**config.mk**
```make
export PLATFORM = asap7
export DESIGN_NAME = psm_phase_ctrl
export DESIGN_NICKNAME = d
export VERILOG_FILES = /design/src/rtl/psm_phase_ctrl.sv
export SDC_FILE = /design/constraint.sdc
export NUM_CORES = 1
export LEC_CHECK = 0
export ABC_AREA = 1
export BUFFER_PORTS_ARGS = -buffer_cell BUFx2_ASAP7_75t_R
export CAP_MARGIN = 20
export CORE_UTILIZATION = 50
export CORNER = TC
export CTS_CLUSTER_SIZE = 20
export DETAILED_ROUTE_END_ITERATION = 8
export GPL_TIMING_DRIVEN = 0
export PLACE_DENSITY = 0.69
export SLEW_MARGIN = 10
export SYNTH_ARGS = -nofsm -noshare
export SYNTH_HDL_FRONTEND = slang
export SYNTH_SLANG_ARGS = --single-unit
```
**constraint.sdc**
```tcl
# times in ps, capacitances in fF
create_clock -name CLK -period 550 [get_ports CLK]
set_input_delay 82.5 -clock CLK [delete_from_list [all_inputs] [get_ports CLK]]
set_output_delay 82.5 -clock CLK [all_outputs]
set_load 0.5 [all_outputs]
```
**src/rtl/psm_phase_ctrl.sv**
```systemverilog
// Phase-shift modulation controller: a reference square-wave leg and a delayed
// leg built from one carrier counter, with shadowed period/phase/dead-time registers.
module psm_phase_ctrl #(
    parameter int unsigned BITS_DATA = 8,
    parameter int unsigned BITS_PER  = 16
) (
    input  logic                 CLK,
    input  logic                 RST_N,
    input  logic                 iEN,
    input  logic                 iFAULT,
    input  logic                 iFAULT_CLR,
    input  logic [BITS_PER-1:0]  iPERIOD,
    input  logic [BITS_PER-1:0]  iPHASE,
    input  logic [BITS_DATA-1:0] iDT,
    input  logic                 iLOAD,
    output logic                 oPSM_REF,
    output logic                 oPSM_SH,
    output logic [BITS_DATA-1:0] oSHIFT,
    output logic                 oRUN,
    output logic                 oFAULT,
    output logic                 oLOAD_ACK
);

    localparam logic [BITS_PER-1:0] MIN_PER = BITS_PER'(2);
    localparam logic [BITS_PER-1:0] ONE     = BITS_PER'(1);

    typedef enum logic [2:0] {
        IDLE  = 3'd0,
        ARM   = 3'd1,
        RUN   = 3'd2,
        STOP  = 3'd3,
        FAULT = 3'd4
    } state_e;

    state_e               state_q, state_d;
    logic [BITS_PER-1:0]  cnt_q, cnt_d;

    logic [BITS_PER-1:0]  pend_per_q, pend_ph_q;
    logic [BITS_DATA-1:0] pend_dt_q;
    logic                 upd_q, upd_d;

    logic [BITS_PER-1:0]  act_per_q, act_ph_q;
    logic [BITS_DATA-1:0] act_dt_q;

    logic                 ref_q, ref_d;
    logic                 sh_q, sh_d;
    logic                 run_q, run_d;
    logic                 fault_q, fault_d;
    logic                 ack_q, ack_d;

    logic [BITS_PER-1:0]  clamp_per, clamp_ph;
    logic [BITS_PER-1:0]  half_per, last_cnt, sh_cnt;
    logic                 wrap, carrier_on, apply;

    // Clamped view of the pending values, and carrier-derived quantities
    always_comb begin
        clamp_per  = (pend_per_q < MIN_PER) ? MIN_PER : pend_per_q;
        clamp_ph   = (pend_ph_q >= clamp_per) ? (clamp_per - ONE) : pend_ph_q;
        half_per   = act_per_q >> 1;
        last_cnt   = act_per_q - ONE;
        wrap       = (cnt_q == last_cnt);
        carrier_on = (state_q == RUN) || (state_q == STOP);
        // Subtract first so cnt + (P - D) never exceeds P-1
        sh_cnt     = (cnt_q >= act_ph_q) ? (cnt_q - act_ph_q)
                                         : (cnt_q + (act_per_q - act_ph_q));
    end

    // Next-state logic; a trip overrides every other transition
    always_comb begin
        state_d = state_q;
        case (state_q)
            IDLE:    if (iEN) state_d = ARM;
            ARM:     state_d = RUN;
            RUN:     if (!iEN) state_d = STOP;
            STOP: begin
                if (iEN) begin
                    state_d = RUN;
                end else if (wrap) begin
                    state_d = IDLE;
                end
            end
            FAULT:   if (iFAULT_CLR) state_d = IDLE;
            default: state_d = IDLE;
        endcase
        if (iFAULT) begin
            state_d = FAULT;
        end
    end

    // Shadow-register application and the outstanding-update flag
    always_comb begin
        apply = 1'b0;
        if (!iFAULT) begin
            case (state_q)
                IDLE:      apply = upd_q;
                ARM:       apply = 1'b1;
                RUN, STOP: apply = upd_q && wrap;
                default:   apply = 1'b0;
            endcase
        end
        ack_d = apply && upd_q;
        upd_d = upd_q;
        if (iLOAD) begin
            upd_d = 1'b1;
        end else if (apply) begin
            upd_d = 1'b0;
        end
    end

    // Carrier counter runs only while staying within RUN/STOP
    always_comb begin
        cnt_d = '0;
        if (carrier_on && ((state_d == RUN) || (state_d == STOP))) begin
            cnt_d = wrap ? '0 : (cnt_q + ONE);
        end
    end

    // Registered outputs; legs lag the counter by one cycle
    always_comb begin
        ref_d   = carrier_on && !iFAULT && (cnt_q < half_per);
        sh_d    = carrier_on && !iFAULT && (sh_cnt < half_per);
        run_d   = (state_d == ARM) || (state_d == RUN) || (state_d == STOP);
        fault_d = (state_d == FAULT);
    end

    always_ff @(posedge CLK or negedge RST_N) begin
        if (!RST_N) begin
            state_q <= IDLE;
            cnt_q   <= '0;
            upd_q   <= 1'b0;
            ref_q   <= 1'b0;
            sh_q    <= 1'b0;
            run_q   <= 1'b0;
            fault_q <= 1'b0;
            ack_q   <= 1'b0;
        end else begin
            state_q <= state_d;
            cnt_q   <= cnt_d;
            upd_q   <= upd_d;
            ref_q   <= ref_d;
            sh_q    <= sh_d;
            run_q   <= run_d;
            fault_q <= fault_d;
            ack_q   <= ack_d;
        end
    end

    // Pending registers hold raw values; clamping happens on application
    always_ff @(posedge CLK or negedge RST_N) begin
        if (!RST_N) begin
            pend_per_q <= MIN_PER;
            pend_ph_q  <= '0;
            pend_dt_q  <= '0;
        end else if (iLOAD) begin
            pend_per_q <= iPERIOD;
            pend_ph_q  <= iPHASE;
            pend_dt_q  <= iDT;
        end
    end

    always_ff @(posedge CLK or negedge RST_N) begin
        if (!RST_N) begin
            act_per_q <= MIN_PER;
            act_ph_q  <= '0;
            act_dt_q  <= '0;
        end else if (apply) begin
            act_per_q <= clamp_per;
            act_ph_q  <= clamp_ph;
            act_dt_q  <= pend_dt_q;
        end
    end

    assign oPSM_REF  = ref_q;
    assign oPSM_SH   = sh_q;
    assign oSHIFT    = act_dt_q;
    assign oRUN      = run_q;
    assign oFAULT    = fault_q;
    assign oLOAD_ACK = ack_q;

endmodule

```
**asap7_excerpts/config.mk**
```make
# Some lines of asap7/config.mk
# A value set with ?= is a default, which the design's own settings replace.
export DONT_USE_CELLS          = *x1p*_ASAP7* *xp*_ASAP7*
export DONT_USE_CELLS          += SDF* ICG*
export IO_PLACER_H             ?= M4
export IO_PLACER_V             ?= M5
export PLACE_DENSITY ?= 0.60
export MIN_ROUTING_LAYER       ?= M2
export MIN_CLK_ROUTING_LAYER   ?= M4
export MAX_ROUTING_LAYER       ?= M7
```
**asap7_excerpts/tech.lef**
```lef
# Some lines of asap7/lef/asap7_tech_1x_201209.lef
LAYER M1
  TYPE ROUTING ;
  DIRECTION VERTICAL ;
  PITCH 0.036 ;
  WIDTH 0.018 ;
END M1
LAYER M2
  TYPE ROUTING ;
  DIRECTION HORIZONTAL ;
  WIDTH 0.018 ;
  PITCH 0.045 0.036 ;
END M2
LAYER M3
  TYPE ROUTING ;
  DIRECTION VERTICAL ;
  PITCH 0.036 ;
  WIDTH 0.018 ;
END M3
LAYER M4
  TYPE ROUTING ;
  DIRECTION HORIZONTAL ;
  PITCH 0.048 ;
  WIDTH 0.024 ;
END M4
LAYER M5
  TYPE ROUTING ;
  DIRECTION VERTICAL ;
  PITCH 0.048 ;
  WIDTH 0.024 ;
END M5
LAYER M6
  TYPE ROUTING ;
  DIRECTION HORIZONTAL ;
  PITCH 0.064 ;
  WIDTH 0.032 ;
END M6
LAYER M7
  TYPE ROUTING ;
  DIRECTION VERTICAL ;
  PITCH 0.064 ;
  WIDTH 0.032 ;
  TYPE ROUTING ;
  DIRECTION VERTICAL ;
END M7
# Some lines of asap7/lef/asap7sc7p5t_28_R_1x_220121a.lef
SITE asap7sc7p5t
  CLASS CORE ;
  SIZE 0.054 BY 0.270 ;
END asap7sc7p5t
```
**asap7_excerpts/setRC.tcl**
```tcl
# Some lines of asap7/setRC.tcl
# Resistance in kohm and capacitance in fF, per um of wire. Final timing uses extracted values instead.
set_layer_rc -layer M2 -resistance 4.62311E-02 -capacitance 1.84542E-01
set_layer_rc -layer M3 -resistance 3.63251E-02 -capacitance 1.53955E-01
set_layer_rc -layer M4 -resistance 2.03083E-02 -capacitance 1.89434E-01
set_layer_rc -layer M5 -resistance 1.93005E-02 -capacitance 1.71593E-01
set_layer_rc -layer M6 -resistance 1.18619E-02 -capacitance 1.76146E-01
set_layer_rc -layer M7 -resistance 1.25311E-02 -capacitance 1.47030E-01
set_wire_rc -signal -resistance 3.23151E-02 -capacitance 1.73323E-01
set_wire_rc -clock -resistance 5.13971E-02 -capacitance 1.44549E-01
```
**asap7_excerpts/cells.lib**
```liberty
/* Excerpt of the cell library that the flow read, with its values unchanged. Cells: for some kinds
   of gate, the type with the most instances after synthesis of run 1. It also covers part of the
   worst setup path after layout of run 1. Delay tables are given for some arcs of that path, cut to
   the rows and columns near its slews and loads. All files have the units and conditions of the
   first. Other cells, attributes and tables are omitted. */
/* asap7/lib/NLDM/asap7sc7p5t_INVBUF_RVT_TT_nldm_220122.lib.gz */
library (asap7sc7p5t_INVBUF_RVT_TT_nldm_211120) {
  delay_model : table_lookup;
  capacitive_load_unit (1,ff);
  leakage_power_unit : "1pW";
  time_unit : "1ps";
  voltage_unit : "1V";
  nom_temperature : 25;
  nom_voltage : 0.7;
  operating_conditions (PVT_0P7V_25C) {
    process : 1;
    temperature : 25;
    voltage : 0.7;
  }
  lu_table_template (delay_template_7x7_x1) {
    variable_1 : input_net_transition;
    variable_2 : total_output_net_capacitance;
  }
  cell (INVx1_ASAP7_75t_R) {
    area : 0.04374;
    leakage_power () {
      value : 51.1588;
    }
    pin (Y) {
      direction : output;
      function : "!A";
      timing () {
        related_pin : "A";
        timing_sense : negative_unate;
        timing_type : combinational;
        cell_fall (delay_template_7x7_x1) {
          index_1 ("20, 40, 80");
          index_2 ("0.72, 1.44, 2.88");
          values ( \
            "10.1061, 13.3743, 18.4017", \
            "13.269, 17.8226, 24.5832", \
            "17.3575, 23.7179, 33.1966" \
          );
        }
      }
    }
    pin (A) {
      direction : input;
      capacitance : 0.619928;
    }
  }
}
/* asap7/lib/NLDM/asap7sc7p5t_OA_RVT_TT_nldm_211120.lib.gz */
library (asap7sc7p5t_OA_RVT_TT_nldm_211120) {
  lu_table_template (delay_template_7x7_x1) {
    variable_1 : input_net_transition;
    variable_2 : total_output_net_capacitance;
  }
  cell (OAI21x1_ASAP7_75t_R) {
    area : 0.11664;
    leakage_power () {
      value : 140.085;
    }
    pin (Y) {
      direction : output;
      function : "(!A1 * !A2) + (!B)";
      timing () {
        related_pin : "A1";
        timing_sense : negative_unate;
        timing_type : combinational;
        cell_rise (delay_template_7x7_x1) {
          index_1 ("10, 20, 40");
          index_2 ("1.44, 2.88");
          values ( \
            "14.727, 20.4185", \
            "18.023, 23.7343", \
            "23.4895, 30.292" \
          );
        }
      }
    }
    pin (A1) {
      direction : input;
      capacitance : 1.1124;
    }
    pin (A2) {
      direction : input;
      capacitance : 0.952497;
    }
    pin (B) {
      direction : input;
      capacitance : 1.25069;
    }
  }
}
/* asap7/lib/NLDM/asap7sc7p5t_SIMPLE_RVT_TT_nldm_211120.lib.gz */
library (asap7sc7p5t_SIMPLE_RVT_TT_nldm_211120) {
  lu_table_template (delay_template_7x7_x1) {
    variable_1 : input_net_transition;
    variable_2 : total_output_net_capacitance;
  }
  cell (FAx1_ASAP7_75t_R) {
    area : 0.20412;
    pin (CON) {
      direction : output;
      function : "(!A * !B) + (!A * !CI) + (!B * !CI)";
    }
    pin (SN) {
      direction : output;
      function : "(A * B * !CI) + (A * !B * CI) + (!A * B * CI) + (!A * !B * !CI)";
      timing () {
        related_pin : "CI";
        timing_sense : non_unate;
        timing_type : combinational;
        cell_fall (delay_template_7x7_x1) {
          index_1 ("10, 20, 40, 80");
          index_2 ("1.44, 2.88, 5.76, 11.52");
          values ( \
            "51.8179, 79.0035, 132.937, 240.497", \
            "54.6979, 82.2491, 136.04, 243.568", \
            "60.9557, 88.4718, 142.082, 249.458", \
            "72.532, 101.212, 154.739, 262.214" \
          );
        }
      }
    }
    pin (A) {
      direction : input;
      capacitance : 1.82696;
    }
    pin (B) {
      direction : input;
      capacitance : 1.99671;
    }
    pin (CI) {
      direction : input;
      capacitance : 1.49446;
    }
  }
  cell (NAND2x1_ASAP7_75t_R) {
    area : 0.08748;
    pin (Y) {
      direction : output;
      function : "(!A) + (!B)";
      timing () {
        related_pin : "A";
        timing_sense : negative_unate;
        timing_type : combinational;
        cell_rise (delay_template_7x7_x1) {
          index_1 ("10, 20");
          index_2 ("1.44, 2.88");
          values ( \
            "15.154, 20.9162", \
            "18.7545, 24.5881" \
          );
        }
      }
    }
    pin (A) {
      direction : input;
      capacitance : 0.990183;
    }
    pin (B) {
      direction : input;
      capacitance : 0.990331;
    }
  }
  cell (NOR2x1_ASAP7_75t_R) {
    area : 0.08748;
    leakage_power () {
      value : 82.0628;
    }
    pin (Y) {
      direction : output;
      function : "(!A * !B)";
    }
    pin (A) {
      direction : input;
      capacitance : 1.00136;
    }
    pin (B) {
      direction : input;
      capacitance : 1.01718;
    }
  }
}
```
Use of the excerpt's cells after synthesis of run 1
- instances and area (cell ; number ; area of all instances (sq um)):
    NOR2x1 ; 177 ; 15.484
    INVx1 ; 176 ; 7.698
    OAI21x1 ; 151 ; 17.613
    NAND2x1 ; 122 ; 10.673
    FAx1 ; 17 ; 3.470
    other types (35) ; 587 ; 99.057
    all cells ; 1230 ; 153.994

Slew, load and delay along the final worst setup path of run 1
Loads are pin plus wire capacitance. Wire resistance can move a delay away from a plain table lookup.
- kind: reg-to-reg
- launch clock arrival: 68.8 ps
- arcs (cell ; timing arc ; transitions ; input wire delay (ps) ; input slew (ps) ; fanout ; load (fF) ; cell delay (ps)):
    DFFASRHQNx1 ; CLK->QN ; rise->fall ; 0.0 ; 31.5 ; 3 ; 3.13 ; 76.6
    INVx1 ; A->Y ; fall->rise ; 0.2 ; 40.4 ; 2 ; 3.10 ; 29.2
    FAx1 ; CI->SN ; rise->fall ; 0.2 ; 35.9 ; 2 ; 2.98 ; 87.1
    XOR2x2 ; A->Y ; fall->rise ; 0.9 ; 91.3 ; 4 ; 3.81 ; 57.0
    INVx1 ; A->Y ; rise->fall ; 0.1 ; 24.4 ; 2 ; 2.12 ; 16.8
    NOR2x1 ; B->Y ; fall->rise ; 0.1 ; 20.1 ; 3 ; 2.53 ; 20.1
    INVx1 ; A->Y ; rise->fall ; 0.2 ; 28.2 ; 1 ; 1.13 ; 13.6
    OAI21x1 ; A1->Y ; fall->rise ; 0.1 ; 14.6 ; 2 ; 2.19 ; 19.1
    INVx1 ; A->Y ; rise->fall ; 0.3 ; 27.1 ; 1 ; 0.97 ; 12.5
    NAND2x1 ; A->Y ; fall->rise ; 0.0 ; 13.2 ; 2 ; 2.13 ; 19.0
    XOR2x2 ; A->Y ; rise->fall ; 0.3 ; 26.1 ; 1 ; 1.06 ; 30.9
    NAND2x1 ; B->Y ; fall->rise ; 0.1 ; 10.6 ; 2 ; 2.36 ; 17.0
    AOI21x1 ; A1->Y ; rise->fall ; 0.3 ; 35.7 ; 1 ; 1.20 ; 17.3
    OAI21x1 ; A1->Y ; fall->rise ; 0.1 ; 18.8 ; 2 ; 1.84 ; 19.2
    NOR2x1 ; B->Y ; rise->fall ; 0.2 ; 24.9 ; 1 ; 1.74 ; 17.0
    NAND3x1 ; C->Y ; fall->rise ; 0.3 ; 19.3 ; 1 ; 1.16 ; 21.2
    NOR2x1 ; B->Y ; rise->fall ; 0.1 ; 23.7 ; 1 ; 1.12 ; 14.2
    NOR2x1 ; B->Y ; fall->rise ; 0.1 ; 17.0 ; 1 ; 0.96 ; 12.6
- arrival time: 572.9 ps
- required time: 602.7 ps
- slack: 29.8 ps

==> results by group, run 1 <==
STA
  • RSZ-0062 raised after global routing: no
  • Fin Hold WS: 11.3 ps
  • Final hold vios: 0
  • Final Max Slew Viols: 0
  • Max-slew headroom: between 60% and 70%
  • Fmax: approximately 1900 MHz
  • Final Cycle Share: 94.6%
  • Worst slew pin tran: 109 ps
  • Minimum clock period after layout: 520 ps
  • Setup Skew: 5.27 ps
  • Setup Viol. Count Final: 0
  • Final setup TNS: 0 ps

Cells and area
  • Fraction of layout cells with a size suffix above 1: 24.3%
  • Diode count: 0
  • # fillers: around 1,700
  • Area growth syn-to-layout: 10.5%
  • Finished Layout Cells: 1,547
  • Final layout net count: 1,477
  • Final design utilization: 56.3%

Clocking
  • CTS buffer count: 9
  • Clk root buf: BUFx4
  • H-tree Lvls: 3
  • CTS tree: done
  • Worst skew pair latency: roughly 70 ps
  • Worst-path clk slew: 32 ps
  • Maximum clock path buffer count: 2
  • Clk sinks: ~100

Logic synthesis
  • Seq/Total Area, Yosys: 25.6%
  • Distinct cell type count after synthesis: 40
  • Commonest cells in the netlist: NOR2x1, INVx1, OAI21x1, NAND2x1, DFFASRHQNx1
  • Post-synthesis async set-or-reset flop share: between 90% and 100%
  • Top-count cell post-synth: NOR2x1
  • Synth top area share: about a quarter
  • Ys flop type: DFFASRHQNx1
  • Area leader, netlist: DFFASRHQNx1
  • Main combinational cell family by area after synthesis: simple AND/OR/NAND/NOR gates
  • Compound-gate portion of the synthesized area: 24.5%
  • Synthesized area: ~150 um^2
  • Post-synthesis adder-cell area fraction: 2.68%
  • Mapped Cells: 1,230
  • Simple-Gate Fraction of Synth Area: 27.4%
  • Largest cells by area after synthesis: DFFASRHQNx1, OAI21x1, NOR2x1, XOR2x2, NAND2x1
  • Xor and xnor fraction of the mapped netlist area: between 10% and 20%
  • Synth Area per Inst: between 0.1 and 0.15 um^2
  • Register bit total from synthesis: 104
  • Yosys warning total: 1

Floorplan
  • Row count: 64
  • I/O pin total: 59
  • Width of the die: 19.5 um
  • Initial Util: 50.9%
  • Die area: 382 um^2
  • Vert. Die Dim: 19.5 um
  • Core area: between 300 and 400 um^2

Routing
  • Via count: between 10,000 and 15,000
  • DRT antenna net count: 0
  • Routed WL per cell: 1.88 um
  • DR pass1 iterations: 4
  • DRT Wirelength: 2910 um
  • Drt via density: 6.58
  • M3 wire len: 1520 um
  • Remaining DRCs: 0
  • M2 Wirelength: between 1000 and 1500 um
  • M4 wire len: roughly 150 um
  • First DRT Iteration DRCs: 163

Power and ir drop
  • PwrDens: roughly 8100 nW/um^2
  • Final Power: about 1.4 mW
  • Maximum VDD drop: 2300 uV
  • Leakage: 120 nW

Worst setup path
  • Max FO, Critical Path: 4
  • Crit path required time: about 600 ps
  • Worst R2R Setup Slack: 30 ps
  • Arr. time, crit path: 573 ps
  • Crit path cell chain: INVx1 -> FAx1 -> XOR2x2 -> INVx1 -> NOR2x1 -> INVx1 -> OAI21x1 -> INVx1 -> NAND2x1 -> XOR2x2 -> NAND2x1 -> AOI21x1 -> OAI21x1 -> NOR2x1 -> NAND3x1 -> NOR2x1 -> NOR2x1
  • Setup crit end kind: flip-flop
  • Reg2reg end: oPSM_SH
  • FF-to-FF Start: act_ph_q[10]
  • CP max-delay cell: FAx1
  • Max incr delay on CP: 87 ps
  • Startpoint types: flip-flop
  • FF-to-FF path depth: 17
  • CP Class: flip-flop to flip-flop

Placed design
  • Placed insts: ~1,500
  • IO Port Bufs: 57
  • Detailed Place HPWL: 2540 um
  • GP Congestion: roughly 0.56

GRT
  • Largest net degree at the start of global routing: 41
  • Vias in the first global route: 9,626
  • Global Route Usage Sum: 9.60%
  • First-pass GRT wire length: between 4000 and 5000 um
  • Global route overflow: 0

Outcome
  • Outcome: finished, final reports clean

Min path
  • Worst Hold Class: input port to async pin

Run
  • MaxCap Viol Count: 0
==> worst max path at each step <==
stage / startpoint / end / slack [ps] / depth (start not counted)
after global placement: act_ph_q[1] / oPSM_SH / -52 / 16
after CTS: act_ph_q[1] / oPSM_SH / 8 / 17
after detailed placement: act_ph_q[1] / oPSM_SH / -59 / 16
after global routing: act_per_q[3] / oPSM_SH / 3 / 15
final: act_ph_q[10] / oPSM_SH / 30 / 17
after floorplan: act_ph_q[1] / oPSM_SH / 15 / 16
==> area by class of cell <==
class / instances / area (um^2) / area share (%)
flip-flops and latches: 104 / 39.4 / 23.2
inverters: 187 / 8.41 / 4.95
tie cells: 104 / 4.55 / 2.67
clock inverters: 6 / 0.525 / 0.309
well taps: 128 / 3.73 / 2.19
multi-input cells: 875 / 100 / 58.8
repair buffers: 70 / 6.23 / 3.66
plain buffers: 63 / 6.15 / 3.62
clock buffers: 10 / 1.09 / 0.643
==> registers in the layout, summed over array words and instances (netlist names), 2 cells and up <==
| signal | count |
|---|---|
| act_per_q | 16 |
| act_ph_q | 16 |
| cnt_q | 16 |
| oSHIFT | 8 |
| pend_dt_q | 8 |
| pend_per_q | 16 |
| pend_ph_q | 16 |
| state_q | 2 |
==> report_power, final <==
group / internal [mW] / total (mW) / switching [mW]
Clock: 0.0413 / 0.121 / 0.0795
Sequential: 0.207 / 0.244 / 0.0377
Combinational: 0.428 / 1.01 / 0.583
==> through the flow <==
stage / area, um^2 / setup slack [ps]
2_1_floorplan: 158 / 15.2
3_3_place_gp: 166 / -51.8
3_5_place_dp: 168 / -59.0
4_1_cts: 170 / 7.98
5_1_grt: 170 / 3.18
6_report: 170 / 29.8
==> placed cells by master, fill, tap and decap left out, drive strengths merged <==
cell type	Yosys	routed
NAND2	129	129
OA21	20	20
NOR3	30	30
AND3	6	6
XOR2	77	77
AOI21	84	84
INV	187	193
FA	17	17
AO221	2	2
OAI21	151	151
OR2	4	4
TIEHI	1	104
AOI211	3	3
XNOR2	22	22
DFFASRHQN	104	104
AND2	26	26
NAND3	19	19
AOI22	6	6
OR3	6	6
AND5	1	1
BUF	63	143
AO21	54	54
OAI22	3	3
MAJ	5	5
OA211	2	2
OR4	5	5
OA22	1	1
AND4	2	2
NOR2	192	192
AO22	8	8
==> routing by layer <==
layer  GRT usage (%)  part of all wire, %
M7                 0                    0
M4              1.54                  5.1
M2              22.6                   41
M6                 0                    0
M5              1.56                  1.4
M3              20.6                   52
==> critical path: cells and delay by family, from the launching register on <==
kind                       cells  cell delay, ps
and+or+nand+nor                7             121
AOI/OAI and AO/OA              3              56
buffers and inverters          4              72
xor gates and xnor gates       2              88
DFF                            1              77
adders and majority gates      1              87
==> cell families (layout without fill, tap and decap cells) <==
group	Yosys count	count (layout)
xor+xnor	99	99
flops	104	104
buf+inv	250	336
compound gates	334	334
other cells	1	104
simple gates	420	420
fa+ha+maj	22	22
==> timing repair <==
action | 4_1_cts | 5_1_grt
hold endpoints to repair | 1 | 0
pin swaps | 3 | 5
endpoints found under the setup margin | 1 | 1
gates resized for setup | 1 | 1
hold buffers | 1 | 0
setup buffers | 5 | 4
Power figures use the tool's default switching activity.
==> run 2: changes to the inputs <==
--- a/config.mk
+++ b/config.mk
@@ -8,13 +8,14 @@
 export ABC_AREA = 1
 export BUFFER_PORTS_ARGS = -buffer_cell BUFx2_ASAP7_75t_R
 export CAP_MARGIN = 20
+export CELL_PAD_IN_SITES_DETAIL_PLACEMENT = 1
+export CELL_PAD_IN_SITES_GLOBAL_PLACEMENT = 1
 export CORE_UTILIZATION = 50
 export CORNER = TC
 export CTS_CLUSTER_SIZE = 20
 export DETAILED_ROUTE_END_ITERATION = 8
 export GPL_TIMING_DRIVEN = 0
-export PLACE_DENSITY = 0.69
-export SLEW_MARGIN = 10
+export PLACE_DENSITY_LB_ADDON = 0.1
 export SYNTH_ARGS = -nofsm -noshare
 export SYNTH_HDL_FRONTEND = slang
 export SYNTH_SLANG_ARGS = --single-unit
==> constraint.sdc (replaced) <==
# times in ps, capacitances in fF
create_clock -name CLK -period 550 [get_ports CLK]
set_input_delay 82.5 -clock CLK [delete_from_list [all_inputs] [get_ports CLK]]
set_output_delay 82.5 -clock CLK [all_outputs]
set_load 2 [all_outputs]
==> results by group, run 2 (synthesized netlist as in run 1, its figures left out) <==
Outcome
  • Outcome: finished, final reports clean

STA
  • Final hold vios: 0
  • RSZ-0062 raised after global routing: no
  • Setup Viol. Count Final: 0
  • Final Max Slew Viols: 0
  • Setup Skew: about 5.1 ps
  • Max-slew headroom: 63.5%
  • Worst slew pin tran: approximately 120 ps
  • Final WS setup: 26.9 ps
  • Final Cycle Share: 95.1%
  • Fmax: between 1500 and 2000 MHz
  • Minimum clock period after layout: 523 ps

Power and ir drop
  • Internal: around 0.71 mW
  • Leakage: ~120 nW
  • Comb pwr share: slightly above 70%
  • Clock share of power: 10.1%
  • Sw Ratio: 50.0%
  • Sw power: 0.709 mW
  • Sequential share of power: approximately 17%
  • PwrDens: between 8000 and 9000 nW/um^2
  • Maximum VDD drop: 2020 uV

GRT
  • First-pass GRT wire length: 5060 um
  • Vias in the first global route: 10,100
  • Global Route Usage Sum: around a tenth
  • Largest net degree at the start of global routing: 44
  • Global route overflow: 0

Clocking
  • CTS buffer count: 9
  • Clk root buf: BUFx4
  • Maximum clock path buffer count: 2
  • Worst-path clk slew: roughly 31 ps
  • CTS tree: done
  • Clk sinks: around 100
  • H-tree Lvls: 3
  • Worst skew pair latency: ~70 ps

Cells and area
  • Finished Layout Cells: 1,552
  • Commonest non-fill, non-tap cell in the layout: NOR2x1
  • Area growth syn-to-layout: 10.9%
  • Final layout net count: 1,482
  • Diode count: 0
  • Fraction of layout cells with a size suffix above 1: 24.6%
  • Most frequent cells in the layout: NOR2x1, INVx1, OAI21x1

Placed design
  • IO Port Bufs: 57
  • GP Congestion: between 0.5 and 0.6
  • Placed insts: 1,520
  • Dpl ws: -56.9 ps
  • Detailed Place HPWL: 2750 um

Worst setup path
  • Worst R2R Setup Slack: between 20 and 30 ps
  • Max FO, Critical Path: 5
  • Setup crit end kind: flip-flop
  • FF-to-FF path depth: 19
  • Crit path required time: 601 ps
  • Startpoint types: flip-flop
  • Arr. time, crit path: 575 ps
  • CP Class: flip-flop to flip-flop

Routing
  • Routed WL per cell: 2.03 um
  • DRT Wirelength: 3160 um
  • Remaining DRCs: 0
  • DRT antenna net count: 0
  • Drt via density: 6.72
  • Via count: 10,400
  • First DRT Iteration DRCs: 190
  • DR pass1 iterations: 4

Floorplan
  • Die area: approximately 380 um^2
  • Vert. Die Dim: 19.5 um
  • Initial Util: about 50%
  • I/O pin total: 59
  • Row count: 64
  • Width of the die: just under 20 um
  • Core area: 302 um^2

Min path
  • Worst Hold Class: input port to async pin

Run
  • MaxCap Viol Count: 0
## run 2: final timing paths
kind	endpoint	from
max	oPSM_SH	act_ph_q[7]
min	pend_dt_q[2]	RST_N
max reg2reg	oPSM_SH	act_ph_q[7]
min reg2reg	oSHIFT[6]	pend_dt_q[6]
max in group asynchronous	pend_per_q[1]	RST_N
min in group CLK	pend_dt_q[4]	iDT[4]
## run 2: layout make-up
type	count	area, um^2
fillers	2317	132
multi-input cells	875	100
flip-flops and latches	104	39.4
inverters	187	8.41
repair buffers	75	6.33
plain buffers	63	6.15
tie cells	104	4.55
well taps	128	3.73
clock buffers	14	1.91
clock inverters	2	0.175
## run 2: layer usage
layer | GRT usage (%) | vias to the layer above | wire length (um)
M7 | 0 | - | 0
M6 | 0 | 0 | 0
M5 | 1.64 | 0 | 47
M4 | 1.57 | 45 | 150
M3 | 22.2 | 298 | 1660
M2 | 24.3 | 5968 | 1290
M1 | - | 4122 | -
## run 2: worst max-delay path: stages (launching register included)
cell	delay, ps
DFFASRHQNx1	59
BUFx2	30
INVx1	36
FAx1	60
BUFx3	27
NAND2x1	15
NAND2x1	37
NOR2x1	26
AOI21x1	21
INVx1	11
AO21x1	24
XOR2x2	36
INVx1	10
NAND2x1	13
AOI21x1	14
OAI21x1	19
NOR2x1	18
NAND3x1	21
NOR2x1	14
NOR2x1	12
## run 2: through the flow
stage	power, mW	hold WS (ps)	util (%)	instance area, um^2	setup TNS (ps)
2_1_floorplan	1.15	55.8	-	158	0
6_report	1.42	18.3	56.5	171	0
5_1_grt	1.48	15.4	56.5	171	0
3_3_place_gp	1.25	57.7	55.0	166	-55.0
4_1_cts	1.41	18.7	56.1	170	0
3_5_place_dp	1.26	57.8	55.3	167	-56.9
## run 2: repair_timing
action | CTS | global route
pin swaps | 3 | 6
setup endpoints to repair | 1 | 1
gates resized for setup | 1 | 2
setup buffers | 4 | 12
hold buffers | 0 | 0
## run 2: power groups by stage
| stage | clock network, mW | registers, mW | logic (mW) |
|---|---|---|---|
| 2_1_floorplan | 0 | 0.245 | 0.903 |
| 3_3_place_gp | 0 | 0.252 | 0.997 |
| 3_5_place_dp | 0 | 0.253 | 1.01 |
| 4_1_cts | 0.145 | 0.245 | 1.02 |
| 5_1_grt | 0.151 | 0.247 | 1.08 |
| 6_report | 0.143 | 0.245 | 1.03 |
==> run 3: changes to the inputs <==
--- a/config.mk
+++ b/config.mk
@@ -16,6 +16,7 @@
 export DETAILED_ROUTE_END_ITERATION = 8
 export GPL_TIMING_DRIVEN = 0
 export PLACE_DENSITY_LB_ADDON = 0.1
+export REMOVE_ABC_BUFFERS = 1
 export SYNTH_ARGS = -nofsm -noshare
 export SYNTH_HDL_FRONTEND = slang
 export SYNTH_SLANG_ARGS = --single-unit
==> results by group, run 3 (synthesized netlist as in run 1, its figures left out) <==
STA
  • RSZ-0062 raised after global routing: yes
  • Final WS setup: between 1.5 and 2 ps
  • Final Max Slew Viols: 0
  • Fmax: 1820 MHz
  • Final Cycle Share: 99.7%
  • Setup Skew: around 5.3 ps
  • Fin Hold WS: around 19 ps
  • Worst slew pin tran: 214 ps
  • Final hold vios: 0
  • Max-slew headroom: between 30% and 40%
  • Minimum clock period after layout: between 500 and 600 ps
  • Setup Viol. Count Final: 0

Cells and area
  • Final layout net count: approximately 1,400
  • Most frequent cells in the layout: NOR2x1, INVx1, OAI21x1
  • Commonest non-fill, non-tap cell in the layout: NOR2x1
  • Area growth syn-to-layout: 8.99%
  • Fraction of layout cells with a size suffix above 1: 22.3%
  • Final design utilization: 55.5%
  • Diode count: 0
  • Finished Layout Cells: 1,510

GRT
  • M3 Use GR: 20.3%
  • GRT M2 Usage: 23.6%
  • Vias in the first global route: 9,842
  • Top Usage Layer GRT: M2
  • GR Layer Usage M4: 1.78%
  • First-pass GRT wire length: 4860 um
  • Largest net degree at the start of global routing: 41
  • Global Route Usage Sum: 9.73%
  • Global route overflow: 0

Run
  • MaxCap Viol Count: 0

Placed design
  • Detailed Place HPWL: 2460 um
  • GP Congestion: 0.556
  • IO Port Bufs: 58
  • Placed insts: roughly 1,500
  • Dpl ws: -83.2 ps

Worst setup path
  • Max incr delay on CP: 88 ps
  • FF-to-FF path depth: 16
  • CP Class: flip-flop to flip-flop
  • Crit path cell chain: INVx1 -> FAx1 -> NAND2x1 -> NAND2x1 -> NOR2x1 -> AND2x2 -> OAI21x1 -> NAND2x1 -> XOR2x2 -> NAND2x1 -> AOI21x1 -> OAI21x1 -> NOR2x1 -> NAND3x1 -> NOR2x1 -> NOR2x1
  • Setup crit end kind: flip-flop
  • Reg2reg end: oPSM_SH
  • FF-to-FF Start: act_ph_q[7]
  • Startpoint types: flip-flop
  • Delay-heaviest family, CP: simple AND/OR/NAND/NOR gates
  • Worst R2R Setup Slack: 2 ps
  • Max FO, Critical Path: 5
  • CP max-delay cell: DFFASRHQNx1
  • Crit path buf inv count: 1
  • Crit path required time: approximately 600 ps
  • Arr. time, crit path: 599 ps

Power and ir drop
  • Sw Ratio: just over 50%
  • Comb pwr share: 71.9%
  • Maximum VDD drop: 2060 uV
  • Leakage: 117 nW
  • Clock share of power: 9.5%
  • Sequential share of power: a little under a fifth
  • Internal: 0.682 mW
  • PwrDens: 8230 nW/um^2
  • Sw power: around 0.7 mW

Routing
  • M4 wire len: between 150 and 200 um
  • First DRT Iteration DRCs: 186
  • Routed WL per cell: between 1.5 and 2 um
  • M2 Wirelength: around 1200 um
  • Via count: around 10,000
  • DR pass1 iterations: 4
  • DRT antenna net count: 0
  • M3 wire len: 1510 um
  • Remaining DRCs: 0
  • DRT Wirelength: 2940 um
  • Drt via density: 6.73

Clocking
  • H-tree Lvls: 3
  • Maximum clock path buffer count: 2
  • Cts-stage hold buffer count: 0
  • CTS buffer count: 9
  • Worst skew pair latency: roughly 69 ps
  • Clk root buf: BUFx4
  • Clk sinks: 104
  • Worst-path clk slew: 30 ps
  • CTS tree: done

Floorplan
  • Initial Util: between 50 and 60%
  • Width of the die: around 20 um
  • Die area: 382 um^2
  • I/O pin total: a little under 60
  • Core area: 302 um^2
  • Vert. Die Dim: 19.5 um
  • Row count: 64

Outcome
  • Outcome: finished, final reports clean

Min path
  • Worst Hold Class: input port to async pin
==> run 3: cell types whose count changed in the layout (fill, tap and decap cells not counted), moves of 3 or more <==
cell,change
BUFx2,-41
BUFx12f,-5
BUFx4f,-5
BUFx10,+3
BUFx16f,+3
==> run 3: how the worst max path moves through the flow <==
stage                  from  cells after the start  endpoint  slack (ps)
6_report        act_ph_q[7]                     16   oPSM_SH           2
5_1_grt         act_ph_q[7]                     16   oPSM_SH         -23
4_1_cts         act_ph_q[6]                     18   oPSM_SH         -12
3_5_place_dp       cnt_q[1]                     14   oPSM_SH         -83
3_3_place_gp   act_per_q[4]                     13     upd_q        -122
2_1_floorplan  act_per_q[4]                     13     upd_q         -52
==> run 3: worst register-to-register path: stages, from the launching register on <==
cell         delay [ps]
DFFASRHQNx1          88
INVx1                49
FAx1                 81
NAND2x1              41
NAND2x1              28
NOR2x1               25
AND2x2               27
OAI21x1              17
NAND2x1              22
XOR2x2               31
NAND2x1              17
AOI21x1              16
OAI21x1              22
NOR2x1               17
NAND3x1              21
NOR2x1               14
NOR2x1               14
==> run 3: per-layer routing <==
layer  part of all wire, %  vias up
M7                       0        -
M6                       0        0
M5                     1.2        0
M1                       -     4042
M3                      51      279
M4                     5.3       33
M2                      42     5815
==> run 3: power groups by stage <==
stage	Sequential, mW	Clock (mW)	Combinational (mW)
after global routing	0.260	0.139	1.05
final	0.257	0.131	0.993
after detailed placement	0.271	0	0.975
after global placement	0.270	0	0.959
after floorplan	0.260	0	0.868
after CTS	0.260	0.134	0.990
==> run 3: per-stage QoR <==
stage,setup TNS [ps],power (mW),cell area [um^2]
after CTS,-12.2,1.38,166
after global routing,-23.2,1.45,168
final,0,1.38,168
after detailed placement,-907,1.25,163
after floorplan,-1518,1.13,152
after global placement,-4487,1.23,160
==> run 3: area by class of cell <==
class,count,area [um^2]
tap,128,3.73
clock buffer,13,1.57
sequential,104,39.4
multi-input combinational,877,100
clock inverter,3,0.262
tie,104,4.55
inverter,187,8.43
fill,2275,134
timing repair buffer,94,9.62
==> run 3: timing repair <==
item | 4_1_cts | 5_1_grt
endpoints found under the setup margin | 56 | 34
setup buffers | 9 | 17
resized for setup | 3 | 0
pin swaps | 6 | 4
gates cloned | 2 | 0
